$ cat src/rtl/d7s_scan_ctrl_pkg.sv
`default_nettype none
// ============================================================================
// Module   : d7s_pkg
// Purpose  : Shared types and constants for the 7-segment scan controller.
//            Segment patterns are {g,f,e,d,c,b,a}, active high.
// Contents : state_t       scan FSM state
//            SEG_0..SEG_F  hex glyph patterns
// Revision : 1.0  initial release
// ============================================================================
package d7s_pkg;

    typedef enum logic [1:0] {
        OFF   = 2'd0,
        BLANK = 2'd1,
        SHOW  = 2'd2
    } state_t;

    localparam logic [6:0] SEG_0 = 7'h3F;
    localparam logic [6:0] SEG_1 = 7'h06;
    localparam logic [6:0] SEG_2 = 7'h5B;
    localparam logic [6:0] SEG_3 = 7'h4F;
    localparam logic [6:0] SEG_4 = 7'h66;
    localparam logic [6:0] SEG_5 = 7'h6D;
    localparam logic [6:0] SEG_6 = 7'h7D;
    localparam logic [6:0] SEG_7 = 7'h07;
    localparam logic [6:0] SEG_8 = 7'h7F;
    localparam logic [6:0] SEG_9 = 7'h6F;
    localparam logic [6:0] SEG_A = 7'h77;
    localparam logic [6:0] SEG_B = 7'h7C;
    localparam logic [6:0] SEG_C = 7'h39;
    localparam logic [6:0] SEG_D = 7'h5E;
    localparam logic [6:0] SEG_E = 7'h79;
    localparam logic [6:0] SEG_F = 7'h71;

endpackage : d7s_pkg
`default_nettype wire

$ cat src/rtl/d7s_scan_ctrl_if.sv
`default_nettype none
// ============================================================================
// Module   : d7s_scan_ctrl_if
// Purpose  : Valid/ready load channel carrying one display word.
// Signals  : load_valid  requester offers load_data
//            load_ready  controller can take a word this cycle
//            load_data   4*NUM_DIGITS hex codes, digit 0 in [3:0]
// Modports : master (requester), slave (scan controller)
// Revision : 1.0  initial release
// ============================================================================
interface d7s_scan_ctrl_if #(
    parameter int NUM_DIGITS = 3
);
    logic                      load_valid;
    logic                      load_ready;
    logic [4*NUM_DIGITS-1:0]   load_data;

    modport master (
        output load_valid,
        output load_data,
        input  load_ready
    );

    modport slave (
        input  load_valid,
        input  load_data,
        output load_ready
    );
endinterface : d7s_scan_ctrl_if
`default_nettype wire

$ cat src/rtl/d7s_scan_ctrl_seg7_decode.sv
`default_nettype none
// ============================================================================
// Module   : seg7_decode
// Purpose  : Combinational hex digit to 7-segment pattern decoder.
// Ports    : i_hex  4-bit hex code
//            o_seg  {g,f,e,d,c,b,a}, active high
// Revision : 1.0  initial release
// ============================================================================
module seg7_decode
    import d7s_pkg::*;
(
    input  wire logic [3:0] i_hex,
    output logic      [6:0] o_seg
);

    always_comb begin
        o_seg = SEG_0;
        case (i_hex)
            4'h0: o_seg = SEG_0;
            4'h1: o_seg = SEG_1;
            4'h2: o_seg = SEG_2;
            4'h3: o_seg = SEG_3;
            4'h4: o_seg = SEG_4;
            4'h5: o_seg = SEG_5;
            4'h6: o_seg = SEG_6;
            4'h7: o_seg = SEG_7;
            4'h8: o_seg = SEG_8;
            4'h9: o_seg = SEG_9;
            4'hA: o_seg = SEG_A;
            4'hB: o_seg = SEG_B;
            4'hC: o_seg = SEG_C;
            4'hD: o_seg = SEG_D;
            4'hE: o_seg = SEG_E;
            4'hF: o_seg = SEG_F;
            default: o_seg = SEG_0;
        endcase
    end

endmodule : seg7_decode
`default_nettype wire

$ cat src/rtl/d7s_scan_ctrl.sv
`default_nettype none
// ============================================================================
// Module   : d7s_scan_ctrl
// Purpose  : Time-multiplexed scan controller for a common-segment 7-segment
//            display. Each digit visit is BLANK_CYC all-off clocks followed by
//            SCAN_DIV lit clocks. New words arrive over a valid/ready channel
//            into a one-deep pending buffer and are committed to the shown
//            word only at frame wrap or while off, so a frame never tears.
// Ports    : clk        system clock, rising edge
//            rst_n      asynchronous reset, active low
//            enable     1 = scanning, 0 = display off
//            load_if    slave side of the load channel
//            seg        {g,f,e,d,c,b,a}, active high, registered
//            digit_sel  one-hot digit enable, registered
//            frame_tick one-cycle pulse when the scan wraps to digit 0
// Revision : 1.0  initial release
// ============================================================================
module d7s_scan_ctrl
    import d7s_pkg::*;
#(
    parameter int NUM_DIGITS = 3,
    parameter int SCAN_DIV   = 1024,
    parameter int BLANK_CYC  = 16,
    parameter int DIV_W      = 16
) (
    input  wire logic             clk,
    input  wire logic             rst_n,
    input  wire logic             enable,
    d7s_scan_ctrl_if.slave        load_if,
    output logic [6:0]            seg,
    output logic [NUM_DIGITS-1:0] digit_sel,
    output logic                  frame_tick
);

    localparam int                c_IDX_W      = (NUM_DIGITS > 1) ? $clog2(NUM_DIGITS) : 1;
    localparam logic [c_IDX_W-1:0] c_IDX_LAST  = c_IDX_W'(NUM_DIGITS - 1);
    localparam logic [DIV_W-1:0]  c_BLANK_LAST = DIV_W'(BLANK_CYC - 1);
    localparam logic [DIV_W-1:0]  c_SHOW_LAST  = DIV_W'(SCAN_DIV - 1);

    state_t                          r_state;
    logic [DIV_W-1:0]                r_presc;
    logic [c_IDX_W-1:0]              r_idx;
    logic [NUM_DIGITS-1:0][3:0]      r_active;
    logic [NUM_DIGITS-1:0][3:0]      r_pending;
    logic                            r_pfull;
    logic [6:0]                      r_seg;
    logic [NUM_DIGITS-1:0]           r_digit_sel;
    logic                            r_frame_tick;

    state_t                          w_state_nxt;
    logic [DIV_W-1:0]                w_presc_nxt;
    logic [c_IDX_W-1:0]              w_idx_nxt;
    logic                            w_wrap;
    logic [6:0]                      w_seg_nxt;
    logic [NUM_DIGITS-1:0]           w_sel_nxt;
    logic [3:0]                      w_digit;
    logic [6:0]                      w_digit_seg;
    logic                            w_accept;
    logic                            w_commit;

    assign w_digit = r_active[r_idx];

    seg7_decode u_seg7_decode (
        .i_hex (w_digit),
        .o_seg (w_digit_seg)
    );

    // Next state, prescaler and digit index. Output patterns are derived
    // from the next state so they change on the same edge as the state.
    always_comb begin
        w_state_nxt = r_state;
        w_presc_nxt = r_presc;
        w_idx_nxt   = r_idx;
        w_wrap      = 1'b0;
        w_seg_nxt   = '0;
        w_sel_nxt   = '0;

        if (!enable) begin
            w_state_nxt = OFF;
            w_presc_nxt = '0;
            w_idx_nxt   = '0;
        end else begin
            case (r_state)
                OFF: begin
                    w_state_nxt = BLANK;
                    w_presc_nxt = '0;
                    w_idx_nxt   = '0;
                end
                BLANK: begin
                    if (r_presc == c_BLANK_LAST) begin
                        w_state_nxt = SHOW;
                        w_presc_nxt = '0;
                    end else begin
                        w_presc_nxt = r_presc + DIV_W'(1);
                    end
                end
                SHOW: begin
                    if (r_presc == c_SHOW_LAST) begin
                        w_state_nxt = BLANK;
                        w_presc_nxt = '0;
                        if (r_idx == c_IDX_LAST) begin
                            w_idx_nxt = '0;
                            w_wrap    = 1'b1;
                        end else begin
                            w_idx_nxt = r_idx + c_IDX_W'(1);
                        end
                    end else begin
                        w_presc_nxt = r_presc + DIV_W'(1);
                    end
                end
                default: begin
                    w_state_nxt = OFF;
                    w_presc_nxt = '0;
                    w_idx_nxt   = '0;
                end
            endcase
        end

        // SHOW is only ever entered or held with the index unchanged, and the
        // active word never changes across those edges, so the current
        // index and word give the pattern for the next cycle.
        if (w_state_nxt == SHOW) begin
            w_sel_nxt = NUM_DIGITS'(1) << r_idx;
            w_seg_nxt = w_digit_seg;
        end
    end

    // An accept can only happen with the buffer empty, and a commit only with
    // it full, so the two never coincide and there is no bypass path.
    assign w_accept = load_if.load_valid && !r_pfull;
    assign w_commit = r_pfull && (w_wrap || (r_state == OFF));

    always_ff @(posedge clk or negedge rst_n) begin
        if (!rst_n) begin
            r_state      <= OFF;
            r_presc      <= '0;
            r_idx        <= '0;
            r_seg        <= '0;
            r_digit_sel  <= '0;
            r_frame_tick <= 1'b0;
        end else begin
            r_state      <= w_state_nxt;
            r_presc      <= w_presc_nxt;
            r_idx        <= w_idx_nxt;
            r_seg        <= w_seg_nxt;
            r_digit_sel  <= w_sel_nxt;
            r_frame_tick <= w_wrap;
        end
    end

    always_ff @(posedge clk or negedge rst_n) begin
        if (!rst_n) begin
            r_active  <= '0;
            r_pending <= '0;
            r_pfull   <= 1'b0;
        end else begin
            if (w_accept) begin
                r_pending <= load_if.load_data;
                r_pfull   <= 1'b1;
            end else if (w_commit) begin
                r_active  <= r_pending;
                r_pfull   <= 1'b0;
            end
        end
    end

    assign load_if.load_ready = !r_pfull;
    assign seg                = r_seg;
    assign digit_sel          = r_digit_sel;
    assign frame_tick         = r_frame_tick;

endmodule : d7s_scan_ctrl
`default_nettype wire

$ cat src/flat_wrapper.sv
// flat-port wrapper written by rule: the top's interface ports become plain ports
module d7s_scan_ctrl_flat import d7s_pkg::*;
#(
    parameter int NUM_DIGITS = 3,
    parameter int SCAN_DIV   = 1024,
    parameter int BLANK_CYC  = 16,
    parameter int DIV_W      = 16
)
  (clk, rst_n, enable, seg, digit_sel, frame_tick, load_if_load_valid, load_if_load_data, load_if_load_ready);
  d7s_scan_ctrl_if #(.NUM_DIGITS(NUM_DIGITS)) load_if_i ();
  input  wire logic clk;
  input  wire logic rst_n;
  input  wire logic enable;
  output logic [6:0] seg;
  output logic [NUM_DIGITS-1:0] digit_sel;
  output logic frame_tick;
  input wire logic [$bits(load_if_i.load_valid)-1:0] load_if_load_valid;
  input wire logic [$bits(load_if_i.load_data)-1:0] load_if_load_data;
  output wire logic [$bits(load_if_i.load_ready)-1:0] load_if_load_ready;
  assign load_if_i.load_valid = load_if_load_valid;
  assign load_if_i.load_data = load_if_load_data;
  assign load_if_load_ready = load_if_i.load_ready;
  d7s_scan_ctrl #(.NUM_DIGITS(NUM_DIGITS), .SCAN_DIV(SCAN_DIV), .BLANK_CYC(BLANK_CYC), .DIV_W(DIV_W)) u_core (.clk(clk), .rst_n(rst_n), .enable(enable), .load_if(load_if_i), .seg(seg), .digit_sel(digit_sel), .frame_tick(frame_tick));
endmodule
$ cat config.mk
export PLATFORM = ihp-sg13g2
export DESIGN_NAME = d7s_scan_ctrl_flat
export DESIGN_NICKNAME = d
export VERILOG_FILES = /design/src/rtl/d7s_scan_ctrl_pkg.sv /design/src/rtl/d7s_scan_ctrl_if.sv /design/src/rtl/d7s_scan_ctrl_seg7_decode.sv /design/src/rtl/d7s_scan_ctrl.sv /design/src/flat_wrapper.sv
export SDC_FILE = /design/constraint.sdc
export NUM_CORES = 1
export LEC_CHECK = 0
export BUFFER_PORTS_ARGS = -buffer_cell sg13g2_buf_2
export CORE_MARGIN = 20
export CORE_UTILIZATION = 35
export DETAILED_ROUTE_END_ITERATION = 10
export PLACE_DENSITY = 0.57
export SYNTH_ARGS = -nofsm -noshare
export SYNTH_HDL_FRONTEND = slang
export SYNTH_SLANG_ARGS = --single-unit
$ cat constraint.sdc
create_clock -name clk -period 1.5 [get_ports clk]
set_input_delay 0.15 -clock clk [delete_from_list [all_inputs] [get_ports clk]]
set_output_delay 0.15 -clock clk [all_outputs]
set_load 0.02 [all_outputs]
$ cat ihp-sg13g2_excerpts/config.mk
# From ihp-sg13g2/config.mk (excerpt)
# The design's config.mk overrides what is set with ?=.
export DONT_USE_CELLS += \
sg13g2_lgcp_1 \
sg13g2_sighold \
sg13g2_slgcp_1 \
sg13g2_dfrbp_2
export MIN_ROUTING_LAYER    ?= Metal2
export MAX_ROUTING_LAYER    ?= Metal5
$ cat ihp-sg13g2_excerpts/tech.lef
# From ihp-sg13g2/lef/sg13g2_tech.lef (excerpt)
LAYER Metal1
  TYPE ROUTING ;
  DIRECTION HORIZONTAL ;
  PITCH 0.42 ;
  WIDTH 0.16 ;
END Metal1
LAYER Metal2
  TYPE ROUTING ;
  DIRECTION VERTICAL ;
  PITCH 0.48 ;
  WIDTH 0.20 ;
END Metal2
LAYER Metal3
  TYPE ROUTING ;
  DIRECTION HORIZONTAL ;
  PITCH 0.42 ;
  WIDTH 0.20 ;
END Metal3
LAYER Metal4
  TYPE ROUTING ;
  DIRECTION VERTICAL ;
  PITCH 0.48 ;
  WIDTH 0.20 ;
END Metal4
LAYER Metal5
  TYPE ROUTING ;
  DIRECTION HORIZONTAL ;
  PITCH 0.42 ;
  WIDTH 0.20 ;
END Metal5
# From ihp-sg13g2/lef/sg13g2_stdcell.lef (excerpt)
SITE CoreSite
  CLASS CORE ;
  SIZE 0.48 BY 3.78 ;
END CoreSite
$ cat ihp-sg13g2_excerpts/setRC.tcl
# From ihp-sg13g2/setRC.tcl (excerpt)
# Resistance in kohm and capacitance in pF, per um of wire. Final timing uses extracted values instead.
set_layer_rc -layer Metal2 -resistance 2.53519E-03 -capacitance 1.69121E-04
set_layer_rc -layer Metal3 -resistance 1.54329E-03 -capacitance 1.82832E-04
set_layer_rc -layer Metal4 -resistance 6.31424E-04 -capacitance 1.66454E-04
set_layer_rc -layer Metal5 -resistance 6.84051E-04 -capacitance 8.57431E-05
set_wire_rc -signal -resistance 2.07259E-03 -capacitance 1.73072E-04
set_wire_rc -clock -resistance 2.48603E-03 -capacitance 1.44812E-04
$ cat ihp-sg13g2_excerpts/cells.lib
/* Parts of the Liberty data used for synthesis and timing (excerpt, values as in the source).
   Cells: for some kinds of gate, the type with the most instances after synthesis of the first run.
   Some cells of the worst setup path after layout of the first run are included. Delay tables are
   given for some arcs of that path. Where several tables fit an arc's edges, the slowest sets its
   delay; tables that set no delay on this path are left out. Other cells, attributes and tables are
   omitted. */
/* ihp-sg13g2/lib/sg13g2_stdcell_typ_1p20V_25C.lib */
library (sg13g2_stdcell_typ_1p20V_25C) {
  delay_model : table_lookup;
  capacitive_load_unit (1,pf);
  leakage_power_unit : "1pW";
  time_unit : "1ns";
  voltage_unit : "1V";
  input_threshold_pct_fall : 50;
  input_threshold_pct_rise : 50;
  nom_temperature : 25;
  nom_voltage : 1.2;
  output_threshold_pct_fall : 50;
  output_threshold_pct_rise : 50;
  slew_lower_threshold_pct_fall : 20;
  slew_lower_threshold_pct_rise : 20;
  slew_upper_threshold_pct_fall : 80;
  slew_upper_threshold_pct_rise : 80;
  operating_conditions (sg13g2_stdcell_typ_1p20V_25C) {
    process : 1;
    temperature : 25;
    voltage : 1.2;
  }
  lu_table_template (TIMING_DELAY_7x7ds1) {
    variable_1 : input_net_transition;
    variable_2 : total_output_net_capacitance;
  }
  cell (sg13g2_dfrbpq_1) {
    area : 48.9888;
    cell_leakage_power : 510.516;
    pin (Q) {
      direction : "output";
      function : "IQ";
      timing () {
        related_pin : "CLK";
        timing_sense : non_unate;
        timing_type : rising_edge;
        cell_rise (TIMING_DELAY_7x7ds1) {
          index_1 ("0.0186, 0.0966, 0.174, 0.3294, 0.6408, 1.263, 2.5074");
          index_2 ("0.001, 0.0234, 0.039, 0.0648, 0.108, 0.18, 0.3");
          values ( \
            "0.156312, 0.221556, 0.264872, 0.336742, 0.456284, 0.655461, 0.98727", \
            "0.193883, 0.259702, 0.303134, 0.374646, 0.494267, 0.693571, 1.02603", \
            "0.219552, 0.28525, 0.328671, 0.400172, 0.519756, 0.718981, 1.05283", \
            "0.258003, 0.323679, 0.367198, 0.438686, 0.558207, 0.75734, 1.0894", \
            "0.313349, 0.378983, 0.422406, 0.494019, 0.613563, 0.812697, 1.14462", \
            "0.389671, 0.455303, 0.498808, 0.570266, 0.689911, 0.889149, 1.22102", \
            "0.492522, 0.55849, 0.601935, 0.673454, 0.793027, 0.992345, 1.32417" \
          );
        }
      }
    }
    pin (CLK) {
      direction : "input";
      capacitance : 0.00276968;
      rise_capacitance : 0.00296935;
      fall_capacitance : 0.00253673;
    }
    pin (D) {
      direction : "input";
      capacitance : 0.00141962;
      rise_capacitance : 0.00140953;
      fall_capacitance : 0.00142972;
    }
    pin (RESET_B) {
      direction : "input";
      capacitance : 0.00508666;
      rise_capacitance : 0.00509659;
      fall_capacitance : 0.00507838;
    }
    ff (IQ,IQN) {
      clear : "RESET_B'";
      clocked_on : "CLK";
      next_state : "D";
    }
  }
  cell (sg13g2_mux2_1) {
    area : 18.144;
    cell_leakage_power : 246.339;
    pin (X) {
      direction : "output";
      function : "(!S*A0)+(S*A1)";
    }
    pin (A0) {
      direction : "input";
      capacitance : 0.00278055;
      rise_capacitance : 0.00282301;
      fall_capacitance : 0.00273808;
    }
    pin (A1) {
      direction : "input";
      capacitance : 0.00288461;
      rise_capacitance : 0.0029269;
      fall_capacitance : 0.00284232;
    }
    pin (S) {
      direction : "input";
      capacitance : 0.00505031;
      rise_capacitance : 0.00509659;
      fall_capacitance : 0.00500403;
    }
  }
  cell (sg13g2_nand2_1) {
    area : 7.2576;
    cell_leakage_power : 81.2456;
    pin (Y) {
      direction : "output";
      function : "!(A*B)";
    }
    pin (A) {
      direction : "input";
      capacitance : 0.00288593;
      rise_capacitance : 0.00292764;
      fall_capacitance : 0.00284422;
    }
    pin (B) {
      direction : "input";
      capacitance : 0.00297812;
      rise_capacitance : 0.00309603;
      fall_capacitance : 0.0028602;
    }
  }
  cell (sg13g2_nor2_1) {
    area : 7.2576;
    cell_leakage_power : 82.9235;
    pin (Y) {
      direction : "output";
      function : "!(A+B)";
    }
    pin (A) {
      direction : "input";
      capacitance : 0.00304068;
      rise_capacitance : 0.00301218;
      fall_capacitance : 0.00306918;
    }
    pin (B) {
      direction : "input";
      capacitance : 0.00291906;
      rise_capacitance : 0.00299277;
      fall_capacitance : 0.00284534;
    }
  }
  cell (sg13g2_xnor2_1) {
    area : 14.5152;
    pin (Y) {
      direction : "output";
      function : "!(A^B)";
      timing () {
        related_pin : "A";
        timing_sense : positive_unate;
        timing_type : combinational;
        when : "B";
        cell_fall (TIMING_DELAY_7x7ds1) {
          index_1 ("0.0186, 0.0966, 0.174, 0.3294, 0.6408, 1.263, 2.5074");
          index_2 ("0.001, 0.0234, 0.039, 0.0648, 0.108, 0.18, 0.3");
          values ( \
            "0.071193, 0.16795, 0.232227, 0.338121, 0.51493, 0.809684, 1.30039", \
            "0.106734, 0.203694, 0.26812, 0.374088, 0.551458, 0.84564, 1.33683", \
            "0.130174, 0.227612, 0.291968, 0.397946, 0.575111, 0.869976, 1.36067", \
            "0.163839, 0.262362, 0.326809, 0.43271, 0.609731, 0.904456, 1.39557", \
            "0.210486, 0.31224, 0.376005, 0.482153, 0.658833, 0.953468, 1.44452", \
            "0.269102, 0.378545, 0.442499, 0.54727, 0.723865, 1.01858, 1.50942", \
            "0.341313, 0.465667, 0.529794, 0.635591, 0.811128, 1.10565, 1.59615" \
          );
        }
      }
    }
    pin (A) {
      direction : "input";
      capacitance : 0.00562179;
      rise_capacitance : 0.00565498;
      fall_capacitance : 0.0055886;
    }
    pin (B) {
      direction : "input";
      capacitance : 0.00508831;
      rise_capacitance : 0.00510961;
      fall_capacitance : 0.00506701;
    }
  }
}
* Use of the excerpt's cells after synthesis of the first run
** Instances and area
- dfrbpq_1 :: number 56, total area 2743.4 µm²
- mux2_1 :: number 31, total area 562.5 µm²
- nor2_1 :: number 28, total area 203.2 µm²
- nand2_1 :: number 10, total area 72.6 µm²
- xnor2_1 :: number 7, total area 101.6 µm²
- types not in the excerpt (22) :: number 92, total area 976.0 µm²
- all cells :: number 224, total area 4659.2 µm²

* Slew, load and delay along the final worst setup path of the first run
With extracted wires. A load is pins plus wire; the timer also models wire resistance, so a delay can differ from the table's value at that load.
** Start of the path
- Kind :: register -> register
- Launch clock arrival :: 0.2316 ns
** Arc by arc
- dfrbpq_1 :: pins CLK -> Q, edges rise -> rise, wire delay to the input 0.0000 ns, slew at the input 0.0467 ns, fanout 7, output load 0.0340 pF, arc delay 0.2645 ns
- nor2b_1 :: pins B_N -> Y, edges rise -> rise, wire delay to the input 0.0003 ns, slew at the input 0.1431 ns, fanout 6, output load 0.0290 pF, arc delay 0.2823 ns
- a22oi_1 :: pins A2 -> Y, edges rise -> fall, wire delay to the input 0.0003 ns, slew at the input 0.2556 ns, fanout 8, output load 0.0353 pF, arc delay 0.2955 ns
- buf_1 :: pins A -> X, edges fall -> fall, wire delay to the input 0.0006 ns, slew at the input 0.2394 ns, fanout 3, output load 0.0178 pF, arc delay 0.1615 ns
- xnor2_1 :: pins A -> Y, edges fall -> fall, wire delay to the input 0.0001 ns, slew at the input 0.0676 ns, fanout 1, output load 0.0040 pF, arc delay 0.1067 ns
- a221oi_1 :: pins B1 -> Y, edges fall -> rise, wire delay to the input 0.0000 ns, slew at the input 0.0486 ns, fanout 1, output load 0.0035 pF, arc delay 0.1285 ns
** At the end point
- Arrival time :: 1.4721 ns
- Data required time :: 1.5928 ns
- Setup slack :: 0.1207 ns

==> results of run 1 <==
==> synth_stat cells, drive strengths merged <==
cell type,instances
nand4,5
nand2,10
and3,1
or4,3
nor2,28
nand3,5
or2,3
a21oi,8
dfrbpq,56
o21ai,5
mux2,31
and2,3
buf,9
mux4,1
nor2b,8
nand2b,1
xnor2,7
inv,6
a21o,3
a22oi,5
xor2,9
nor3,7
nor4,5
a221oi,5
==> final cells by class <==
type	instances	area [um^2]
Clock buffer	9	131
Timing Repair Buffer	52	446
Sequential cell	56	2740
Multi-Input combinational cell	153	1810
Fill cell	782	7470
Inverter	6	32.7
==> critical path, delay by kind of cell (launching register included) <==
kind | cells | cell delay (ns)
compound gates | 2 | 0.43
buf+inv | 1 | 0.16
xor+xnor | 1 | 0.11
flops | 1 | 0.26
simple gates | 1 | 0.28
==> what timing repair did <==
action                                  in CTS  in global routing
hold endpoints to repair                     0                  0
setup buffers                                0                  3
endpoints found under the setup margin       0                  1
==> sequential cells by signal (all words and copies together), names as in the netlist <==
| register | count |
|---|---|
| u_core.digit_sel | 3 |
| u_core.frame_tick | 1 |
| u_core.r_active | 12 |
| u_core.r_idx | 2 |
| u_core.r_pending | 12 |
| u_core.r_pfull | 1 |
| u_core.r_presc | 16 |
| u_core.r_state | 2 |
| u_core.seg | 7 |
==> power groups by stage <==
stage / logic [mW] / registers, mW / clock network (mW)
floorplan: 0.416 / 2.36 / 0
global placement: 0.502 / 2.40 / 0
detailed placement: 0.513 / 2.40 / 0
CTS: 0.515 / 2.37 / 0.543
global route: 0.590 / 2.38 / 0.586
finish: 0.534 / 2.36 / 0.520
==> through the flow <==
step,std cells,utilization,setup WS (ns),area [um^2]
2_1_floorplan,224,-,0.221,4660
3_3_place_gp,264,0.397,0.118,5010
3_5_place_dp,264,0.397,0.134,5010
4_1_cts,273,0.407,0.108,5140
5_1_grt,276,0.409,0.00103,5160
6_report,276,0.409,0.121,5160
==> worst paths after layout <==
kind / start / endpoint / slack [ns]
max: u_core.r_idx[1] / u_core.seg[1] / 0.12
max reg2reg: u_core.r_idx[1] / u_core.seg[1] / 0.12
max in group asynchronous: rst_n / u_core.r_active[5] / 0.88
min: load_if_load_data[5] / u_core.r_pending[5] / 0.10
min in group asynchronous: rst_n / u_core.r_presc[1] / 0.14
min reg2reg: u_core.r_active[3] / u_core.r_active[3] / 0.32
==> cells by family (layout without fill, tap and decap cells) <==
family	Yosys count	in the layout	share of synthesized area
buf+inv	15	67	0.0230
mux	32	32	0.129
xor+xnor	16	16	0.0498
compound gates	26	26	0.0607
flops	56	56	0.589
simple gates	79	79	0.149
==> routing by layer <==
metal / vias to the layer above / part of all wire / GRT usage
Metal5: - / 0 / 0
Metal1: 944 / - / -
Metal3: 17 / 0.49 / 0.0699
Metal4: 0 / 0.011 / 0
Metal2: 781 / 0.50 / 0.0945
==> flow_metrics.py, run 1 <==
metrics = {
    "clocking": {
        "tritoncts": "built",
        "cts_made_buffers": 9,
        "worst_skew_pair_later_pin_latency_ns": 0.24,
        "largest_buffer_count_on_any_clock_path": 2,
        "cts-hold-fix-buffers": 0,
        "cts-root-buf": "sg13g2_buf_4",
        "numClockSinks": 56,
        "worst_setup_hold_path_clk_slew_ns": 0.05,
        "postCtsResizedCells": 0,
        "clock_tree.htree_level_count": 3,
    },
    "routing": {
        "routedWlPerCell_um": 24.5,
        "metal2Wirelength_mm": 3.37,
        "drt_drc_violations_left": 0,
        "route.metal3.wl_mm": 3.32,
        "first_iter_violations": 114,
        "antenna_left": 0,
        "wirelength_mm": 6.77,
        "route.detailed.vias_per_inst": 6.31,
        "routed-via-count": 1742,
        "routed-wl-metal4_um": 73,
        "detailedRoute.firstPassIterationCount": 4,
    },
    "setup_path": {
        "worstPathMaxFanout": 8,
        "cp-start-kind": "register",
        "kind_of_end_point_of_the_critical_path": "register",
        "cp_cell_sequence": "nor2b_1 > a22oi_1 > buf_1 > xnor2_1 > a221oi_1",
        "slowest_stage": "sg13g2_a22oi_1",
        "reg2regPathDepth": 5,
        "critical_path_required_ns": 1.59,
        "timing.setup.critical_path_class": "register to register",
        "worst_path_largest_cell_delay_ns": 0.30,
        "timing.critical_path.arrival_ns": 1.47,
    },
    "logic_synthesis": {
        "post_synth_instance_area_um2": 4660,
        "yosys_warnings": 1,
        "synthDominantAreaCellType": "sg13g2_dfrbpq_1",
        "post_synthesis_net_count": 240,
        "synth-seq-cells": 56,
        "synth_top_area_share": 0.589,
        "synth.top_cells.by_area": "sg13g2_dfrbpq_1 59%, sg13g2_mux2_1 12%, sg13g2_nor2_1 4.4%, sg13g2_xor2_1 2.8%, sg13g2_xnor2_1 2.2%",
        "synthesis.instances": 224,
        "synth.lib_cells_used.distinct": 27,
        "post_synth.cell_area_avg_um2": 20.8,
        "yosysSeqAreaShare": 0.589,
    },
    "die": {
        "effective_utilization_at_floorplan": 0.369,
        "die_footprint_um2": 24100,
        "core.rowCount": 29,
        "die-width_um": 155,
        "placeableCoreArea_um2": 12600,
        "io-pin-count": 28,
        "num_tap_cells": 0,
        "die_y_um": 155,
    },
    "sta": {
        "drv_fanout": 0,
        "final.hold.worst_slack_ns": 0.103,
        "max_freq_ghz": 0.725,
        "post-route-min-period_ns": 1.38,
        "min_period_over_period": 0.920,
        "fin_skew_ns": 0.00720,
        "slew-limit-headroom": 0.828,
        "timing.final.setup_violations": 0,
        "finalSetupTns_ns": 0,
        "timing.final.hold_violations": 0,
        "tightestPinTransition_ns": 0.430,
        "final-max-slew-violation-count": 0,
        "grt_setup_unrepaired": "false",
    },
    "pwr": {
        "power.static_leakage_nw": 489,
        "design_power_total_mw": 3.41,
        "power.share.switching": 0.179,
        "powerDensity_nw_per_um2": 661,
        "intPower_mw": 2.80,
        "power.sequential.fraction": 0.691,
        "relative_contribution_of_the_clock_network_to_total_power": 0.152,
        "power.net_switching_uw": 611,
        "pwr-share-comb": 0.156,
        "irDropWorstVdd_mv": 5.97,
    },
    "global_route": {
        "antenna_found_initial": 0,
        "grt_overflow": 0,
        "via_count_of_the_first_global_routing_pass": 1829,
        "grt_usage": 0.0404,
        "grt_pass1_wl_mm": 11.0,
        "grt_max_degree": 9,
    },
    "worst_hold_path": {
        "worstHoldPathType": "input port to register",
        "min_delay_path_depth": 2,
    },
    "layout": {
        "antenna-diode-count": 0,
        "drive_gt1_frac": 0.145,
        "final_common_cell": "sg13g2_dfrbpq_1",
        "area_growth_syn_to_layout_pct": 10.8,
        "mostFrequentLayoutCells": "56 x sg13g2_dfrbpq_1, 31 x sg13g2_mux2_1, 29 x sg13g2_buf_2",
        "final_net_count": 294,
    },
    "job": {
        "drv_cap": 0,
    },
    "status": {
        "status": "finished clean",
    },
    "placed_design": {
        "place_congestion": 0.501,
        "hpwlAfterDp_mm": 5.13,
        "buffers_on_ports": 27,
    },
}
Power figures use the tool's default switching activity.
==> run 2: changes to the inputs <==
Settings changed: PLACE_DENSITY 0.57 to 0.56, SYNTH_HIERARCHICAL set to 1.
==> flow_metrics.py, run 2 <==
metrics = {
    "layout": {
        "layoutNonFillerInstCount": 407,
        "registers.top_by_ff_count": "u_core/r_presc",
        "final_common_cell": "sg13g2_dfrbpq_1",
        "antenna-diode-count": 0,
        "final_net_count": 425,
        "flip_flop_count_of_the_largest_register_all_copies_and_words_added": 16,
        "reg_top3": "u_core/r_presc (16), u_core/r_active (12), u_core/r_pending (12)",
        "drive_gt1_frac": 0.138,
        "area_growth_syn_to_layout_pct": 5.91,
        "mostFrequentLayoutCells": "56 x sg13g2_dfrbpq_1, 36 x sg13g2_buf_1, 33 x sg13g2_buf_2",
        "final_core_utilization": 0.385,
    },
    "global_route": {
        "grt_overflow": 0,
        "grt_usage": 0.0497,
        "grt_max_degree": 9,
        "via_count_of_the_first_global_routing_pass": 2746,
        "antenna_found_initial": 0,
        "grt_pass1_wl_mm": 16.4,
    },
    "worst_hold_path": {
        "hold_path_end": "u_core/r_pending[7]",
        "holdCritStartpoint": "load_if_load_data[7]",
        "worstHoldPathType": "input port to register",
        "min_delay_path_depth": 2,
    },
    "die": {
        "core.rowCount": 33,
        "num_tap_cells": 0,
        "die_y_um": 169,
        "die-width_um": 169,
        "die_footprint_um2": 28700,
        "effective_utilization_at_floorplan": 0.364,
        "io-pin-count": 28,
        "placeableCoreArea_um2": 16100,
    },
    "sta": {
        "finalSetupTns_ns": 0,
        "timing.final.hold_violations": 0,
        "post-route-min-period_ns": 1.35,
        "fin_skew_ns": 0.00676,
        "tightestPinTransition_ns": 0.384,
        "max_freq_ghz": 0.739,
        "drv_fanout": 0,
        "timing.final.setup_violations": 0,
        "min_period_over_period": 0.902,
        "grt_setup_unrepaired": "false",
        "slew-limit-headroom": 0.847,
        "final-max-slew-violation-count": 0,
    },
    "setup_path": {
        "critical_path_required_ns": 1.62,
        "regToRegSetupSlack_ns": 0.15,
        "slowest_stage": "sg13g2_dfrbpq_1",
        "cp.buffers_inverters": 1,
        "timing.critical_path.arrival_ns": 1.47,
        "worst_path_largest_cell_delay_ns": 0.24,
        "cpLargestDelayFamily": "simple AND/OR/NAND/NOR gates",
        "kind_of_end_point_of_the_critical_path": "register",
        "cp_cell_sequence": "nor2b_1 > nand2_1 > o21ai_1 > buf_2 > nand2_1 > o21ai_1 > a22oi_1 > nand2_1 > a21oi_1",
        "worstReg2RegStart": "u_core/r_idx[0]",
        "end_of_the_worst_register_to_register_path": "u_core/seg[1]",
        "worstPathMaxFanout": 8,
        "reg2regPathDepth": 9,
        "critPathMostFrequentCell": "sg13g2_nand2_1",
        "timing.setup.critical_path_class": "register to register",
        "cp-start-kind": "register",
    },
    "status": {
        "status": "finished clean",
    },
    "routing": {
        "drt_drc_violations_left": 0,
        "routed-via-count": 2674,
        "wirelength_mm": 10.1,
        "antenna_left": 0,
        "routedWlPerCell_um": 24.9,
        "first_iter_violations": 86,
        "detailedRoute.firstPassIterationCount": 4,
        "route.detailed.vias_per_inst": 6.57,
    },
    "clocking": {
        "clock_tree.htree_level_count": 3,
        "worst_setup_hold_path_clk_slew_ns": 0.05,
        "cts-root-buf": "sg13g2_buf_4",
        "tritoncts": "built",
        "cts_made_buffers": 9,
        "cts-hold-fix-buffers": 0,
        "worst_skew_pair_later_pin_latency_ns": 0.24,
        "numClockSinks": 56,
        "largest_buffer_count_on_any_clock_path": 2,
    },
    "logic_synthesis": {
        "synth_top_area_share": 0.468,
        "synth.lib_cells_used.distinct": 35,
        "yosys_warnings": 5,
        "post_synthesis_net_count": 366,
        "synth-seq-cells": 56,
        "synthDominantAreaCellType": "sg13g2_dfrbpq_1",
        "post_synth.cell_area_avg_um2": 16.7,
        "most_used_standard_cell_by_instance_count_after_synthesis": "sg13g2_dfrbpq_1",
        "yosysSeqAreaShare": 0.468,
        "synth_comb_area_leader": "simple AND/OR/NAND/NOR gates",
        "synthesis.instances": 350,
        "synth.top_cells.by_area": "sg13g2_dfrbpq_1 47%, sg13g2_nand4_1 5.9%, sg13g2_o21ai_1 4.2%, sg13g2_nand2_1 4.0%, sg13g2_mux2_1 3.7%",
        "muxShareOfSynthArea": 0.0371,
        "synth-compound-area-share": 0.107,
        "share_of_the_synthesized_netlist_area_taken_by_xor_and_xnor_gates": 0.0371,
        "post_synth_instance_area_um2": 5860,
        "yosys_most_used_dff": "sg13g2_dfrbpq_1",
        "synth_simple_gate_area_frac": 0.272,
        "netlist_top_cells_count": "56 x sg13g2_dfrbpq_1, 32 x sg13g2_nand2_1, 32 x sg13g2_nand4_1",
    },
    "placed_design": {
        "dp_cells": 393,
        "place_congestion": 0.497,
        "buffers_on_ports": 27,
        "hpwlAfterDp_mm": 7.55,
    },
    "pwr": {
        "power.static_leakage_nw": 638,
        "intPower_mw": 2.55,
        "powerDensity_nw_per_um2": 503,
        "irDropWorstVdd_mv": 6.23,
        "power.sequential.fraction": 0.699,
        "power.share.switching": 0.183,
        "relative_contribution_of_the_clock_network_to_total_power": 0.172,
        "pwr-share-comb": 0.129,
        "power.net_switching_uw": 573,
    },
    "job": {
        "drv_cap": 0,
    },
}
[run 2: cell types whose count changed in the layout (fill, tap and decap cells not counted), moves of 5 or more]
cell	delta
sg13g2_nand4_1	+27
sg13g2_nand2_1	+22
sg13g2_o21ai_1	+22
sg13g2_mux2_1	-19
sg13g2_buf_1	+14
sg13g2_and2_1	+13
sg13g2_a22oi_1	+12
sg13g2_nor2b_1	+12
sg13g2_a21oi_1	+11
sg13g2_nand3_1	+9
sg13g2_a221oi_1	-5
sg13g2_nor2_1	-5
[run 2: how the worst max path moves through the flow]
stage	slack, ns	start	end	depth (start not counted)
3_3_place_gp	0.15	u_core/r_presc[10]	u_core/r_active[1]	5
2_1_floorplan	0.29	u_core/r_idx[0]	u_core/seg[0]	10
5_1_grt	0.01	u_core/r_idx[0]	u_core/seg[1]	9
4_1_cts	0.09	u_core/r_presc[10]	u_core/r_active[1]	5
3_5_place_dp	0.12	u_core/r_presc[10]	u_core/r_active[1]	5
6_report	0.15	u_core/r_idx[0]	u_core/seg[1]	9
[run 2: logic make-up after synthesis]
group	after synthesis
XOR/XNOR	15
multiplexers	12
flip-flops	56
AND/OR/NAND/NOR	170
buffers and inverters	32
AO/OA/AOI/OAI	65
[run 2: layout make-up]
cell class                 count  area [um^2]
timing repair buffer          73          637
clock buffer                   9          131
inverter                       7         39.9
fill                        1050         9900
sequential                    56         2740
multi-input combinational    262         2660
[run 2: power by group through the flow]
stage	Clock, mW	Sequential [mW]	Combinational [mW]
6_report	0.537	2.19	0.402
5_1_grt	0.608	2.19	0.449
3_5_place_dp	0	2.22	0.390
3_3_place_gp	0	2.22	0.382
2_1_floorplan	0	2.19	0.333
4_1_cts	0.564	2.19	0.391
[run 2: what timing repair did]
action,in CTS,in global routing
gates resized for setup,0,2
setup buffers,0,5
endpoints found under the setup margin,0,10
[run 2: routing by layer]
metal	GRT usage	wire length, um	part of all wire	up-vias
Metal1	-	-	-	1403
Metal2	0.114	4870	0.48	1223
Metal3	0.0876	5070	0.50	46
Metal4	0	190	0.019	2
Metal5	0	2	0.00020	-
[run 2: metrics by stage]
stage,hold WS [ns],total power [mW],setup slack (ns),cell area (um^2)
final,0.0975,3.13,0.147,6210
after global routing,0.0703,3.25,0.0124,6210
after CTS,0.0801,3.14,0.0883,6160
after detailed placement,0.309,2.61,0.117,6030
after global placement,0.307,2.60,0.149,6030
after floorplan,0.247,2.52,0.289,5860
==> run 3: changes to the inputs <==
Settings changed: ABC_AREA set to 1, PLACE_DENSITY 0.56 to 0.57.
==> flow_metrics.py, run 3 <==
metrics = {
    "status": {
        "status": "finished clean",
    },
    "die": {
        "core.rowCount": 29,
        "effective_utilization_at_floorplan": 0.372,
        "die_y_um": 156,
        "io-pin-count": 28,
        "die-width_um": 156,
        "placeableCoreArea_um2": 12600,
        "num_tap_cells": 0,
        "die_footprint_um2": 24300,
    },
    "clocking": {
        "largest_buffer_count_on_any_clock_path": 2,
        "tritoncts": "built",
        "cts-hold-fix-buffers": 0,
        "cts-root-buf": "sg13g2_buf_4",
        "worst_skew_pair_later_pin_latency_ns": 0.24,
        "clock_tree.htree_level_count": 3,
        "numClockSinks": 56,
        "worst_setup_hold_path_clk_slew_ns": 0.05,
        "cts_made_buffers": 9,
    },
    "logic_synthesis": {
        "synthesis.instances": 269,
        "synthDominantAreaCellType": "sg13g2_dfrbpq_1",
        "yosys_most_used_dff": "sg13g2_dfrbpq_1",
        "post_synth.cell_area_avg_um2": 17.4,
        "muxShareOfSynthArea": 0.0464,
        "share_of_the_synthesized_netlist_area_taken_by_xor_and_xnor_gates": 0.00309,
        "post_synthesis_net_count": 285,
        "synth-compound-area-share": 0.0321,
        "post_synth_instance_area_um2": 4690,
        "synth_top_area_share": 0.585,
        "yosysSeqAreaShare": 0.585,
        "synth_simple_gate_area_frac": 0.270,
        "most_used_standard_cell_by_instance_count_after_synthesis": "sg13g2_dfrbpq_1",
        "netlist_top_cells_count": "56 x sg13g2_dfrbpq_1, 47 x sg13g2_nand2_1, 27 x sg13g2_nand3_1",
        "synth.top_cells.by_area": "sg13g2_dfrbpq_1 58%, sg13g2_nand2_1 7.3%, sg13g2_nand3_1 5.2%, sg13g2_mux2_1 4.6%, sg13g2_nor2_1 4.0%",
        "synth.lib_cells_used.distinct": 27,
        "synth_comb_area_leader": "simple AND/OR/NAND/NOR gates",
        "yosys_warnings": 5,
        "synth-seq-cells": 56,
    },
    "setup_path": {
        "timing.setup.critical_path_class": "register to register",
        "kind_of_end_point_of_the_critical_path": "register",
        "worstPathMaxFanout": 8,
        "timing.critical_path.arrival_ns": 1.57,
        "critical_path_required_ns": 1.62,
        "cp-start-kind": "register",
        "regToRegSetupSlack_ns": 0.06,
    },
    "routing": {
        "first_iter_violations": 108,
        "routedWlPerCell_um": 19.5,
        "routed-via-count": 1914,
        "routed-wl-metal4_um": 60,
        "drt_drc_violations_left": 0,
        "highest-signal-layer": "Metal4",
        "route.metal3.wl_mm": 3.27,
        "detailedRoute.firstPassIterationCount": 4,
        "antenna_left": 0,
        "route.detailed.vias_per_inst": 5.55,
        "metal2Wirelength_mm": 3.38,
        "wirelength_mm": 6.71,
    },
    "job": {
        "drv_cap": 0,
    },
    "sta": {
        "slew-limit-headroom": 0.888,
        "final-max-slew-violation-count": 0,
        "grt_setup_unrepaired": "true",
        "post-route-min-period_ns": 1.44,
        "fin_skew_ns": 0.00732,
        "min_period_over_period": 0.963,
        "tightestPinTransition_ns": 0.281,
        "timing.final.hold_violations": 0,
        "drv_fanout": 0,
        "max_freq_ghz": 0.692,
        "timing.final.setup_violations": 0,
    },
    "layout": {
        "final_net_count": 356,
        "mostFrequentLayoutCells": "53 x sg13g2_dfrbpq_1, 47 x sg13g2_nand2_1, 43 x sg13g2_buf_1",
        "layoutNonFillerInstCount": 345,
        "area_growth_syn_to_layout_pct": 13.4,
        "reg_top3": "u_core/r_presc (16), u_core/r_active (12), u_core/r_pending (12)",
        "antenna-diode-count": 0,
        "final_core_utilization": 0.421,
        "drive_gt1_frac": 0.165,
        "flip_flop_count_of_the_largest_register_all_copies_and_words_added": 16,
        "final_common_cell": "sg13g2_dfrbpq_1",
        "registers.top_by_ff_count": "u_core/r_presc",
    },
    "placed_design": {
        "buffers_on_ports": 27,
        "place_congestion": 0.505,
        "hpwlAfterDp_mm": 5.11,
        "dp_cells": 316,
    },
    "global_route": {
        "grt_overflow": 0,
        "grt_usage": 0.0403,
        "grt_pass1_wl_mm": 11.0,
        "via_count_of_the_first_global_routing_pass": 1998,
        "antenna_found_initial": 0,
        "grt_max_degree": 9,
    },
    "pwr": {
        "power.static_leakage_nw": 478,
        "irDropWorstVdd_mv": 14.0,
        "powerDensity_nw_per_um2": 629,
    },
    "worst_hold_path": {
        "worstHoldPathType": "input port to register",
    },
}
[run 3: cell count changes in the layout (fill, tap and decap cells not counted), moves of 6 or more]
cell,delta
sg13g2_nand4_1,-30
sg13g2_inv_1,+18
sg13g2_a22oi_1,-17
sg13g2_a21oi_1,-16
sg13g2_nand2_1,+15
sg13g2_o21ai_1,-15
sg13g2_and2_1,-14
sg13g2_nand3_1,+13
sg13g2_nor3_1,+9
sg13g2_buf_1,+7
sg13g2_xnor2_1,-7
sg13g2_xor2_1,-7
sg13g2_nand2_2,+6
[run 3: report_power, final]
group          internal (mW)  total, mW  switching, mW
Combinational          0.232      0.455          0.224
Clock                  0.273      0.591          0.317
Sequential              2.24       2.30         0.0618
[run 3: path summary, 6_finish.rpt]
| path | to | depth (start not counted) | from |
|---|---|---|---|
| worst min register to register | u_core/r_active[0] | 2 | u_core/r_pending[0] |
| worst min-delay path | u_core/r_state[0] | 3 | enable |
| max in group asynchronous | u_core/r_presc[6] | 3 | rst_n |
| worst max register to register | u_core/r_active[11] | 12 | u_core/r_presc[2] |
| min in group asynchronous | u_core/r_active[0] | 1 | rst_n |
| worst max-delay path | u_core/r_active[11] | 12 | u_core/r_presc[2] |
[run 3: kinds of logic (layout without fill, tap and decap cells)]
logic type             after synthesis  in the layout
flip-flops                          56             56
multiplexers                        12             12
AND/OR/NAND/NOR                    150            150
AO/OA/AOI/OAI                       16             16
XOR/XNOR                             1              1
buffers and inverters               34            110
[run 3: area by class of cell]
class / count / area [um^2]
sequential: 56 / 2750
clock buffer: 16 / 181
inverter: 26 / 160
timing repair buffer: 68 / 572
multi-input combinational: 179 / 1660
fill: 790 / 7310
[run 3: metal layers]
| layer | track usage | up-vias |
|---|---|---|
| Metal1 | - | 1069 |
| Metal5 | 0 | - |
| Metal4 | 0 | 0 |
| Metal2 | 0.0951 | 827 |
| Metal3 | 0.0690 | 18 |
[run 3: timing repair]
item | in CTS | in global routing
setup endpoints to repair | 0 | 27
setup buffers | 0 | 13
gates resized for setup | 0 | 5
hold endpoints to repair | 0 | 0
[run 3: through the flow]
stage	hold WS (ns)	power, mW	TNS (ns)	worst slack, ns	area (um^2)
2_1_floorplan	0.247	2.71	-0.0452	-0.00530	4690
3_3_place_gp	0.269	2.76	0	0.0797	5030
3_5_place_dp	0.277	2.77	0	0.0193	5030
4_1_cts	0.0821	3.36	0	0.00395	5210
5_1_grt	0.0619	3.48	-0.609	-0.0848	5320
6_report	0.0912	3.35	0	0.0559	5320
[run 3: critical path, cell delays in order, from the launching register on]
cell	delay, ns
sg13g2_dfrbpq_2	0.22
sg13g2_inv_8	0.03
sg13g2_nor3_2	0.09
sg13g2_nand4_1	0.16
sg13g2_nor3_2	0.14
sg13g2_nand2_2	0.07
sg13g2_nor2_2	0.06
sg13g2_nand3_1	0.09
sg13g2_o21ai_1	0.11
sg13g2_buf_2	0.16
sg13g2_buf_8	0.09
sg13g2_nand3_1	0.07
sg13g2_nand2_1	0.05
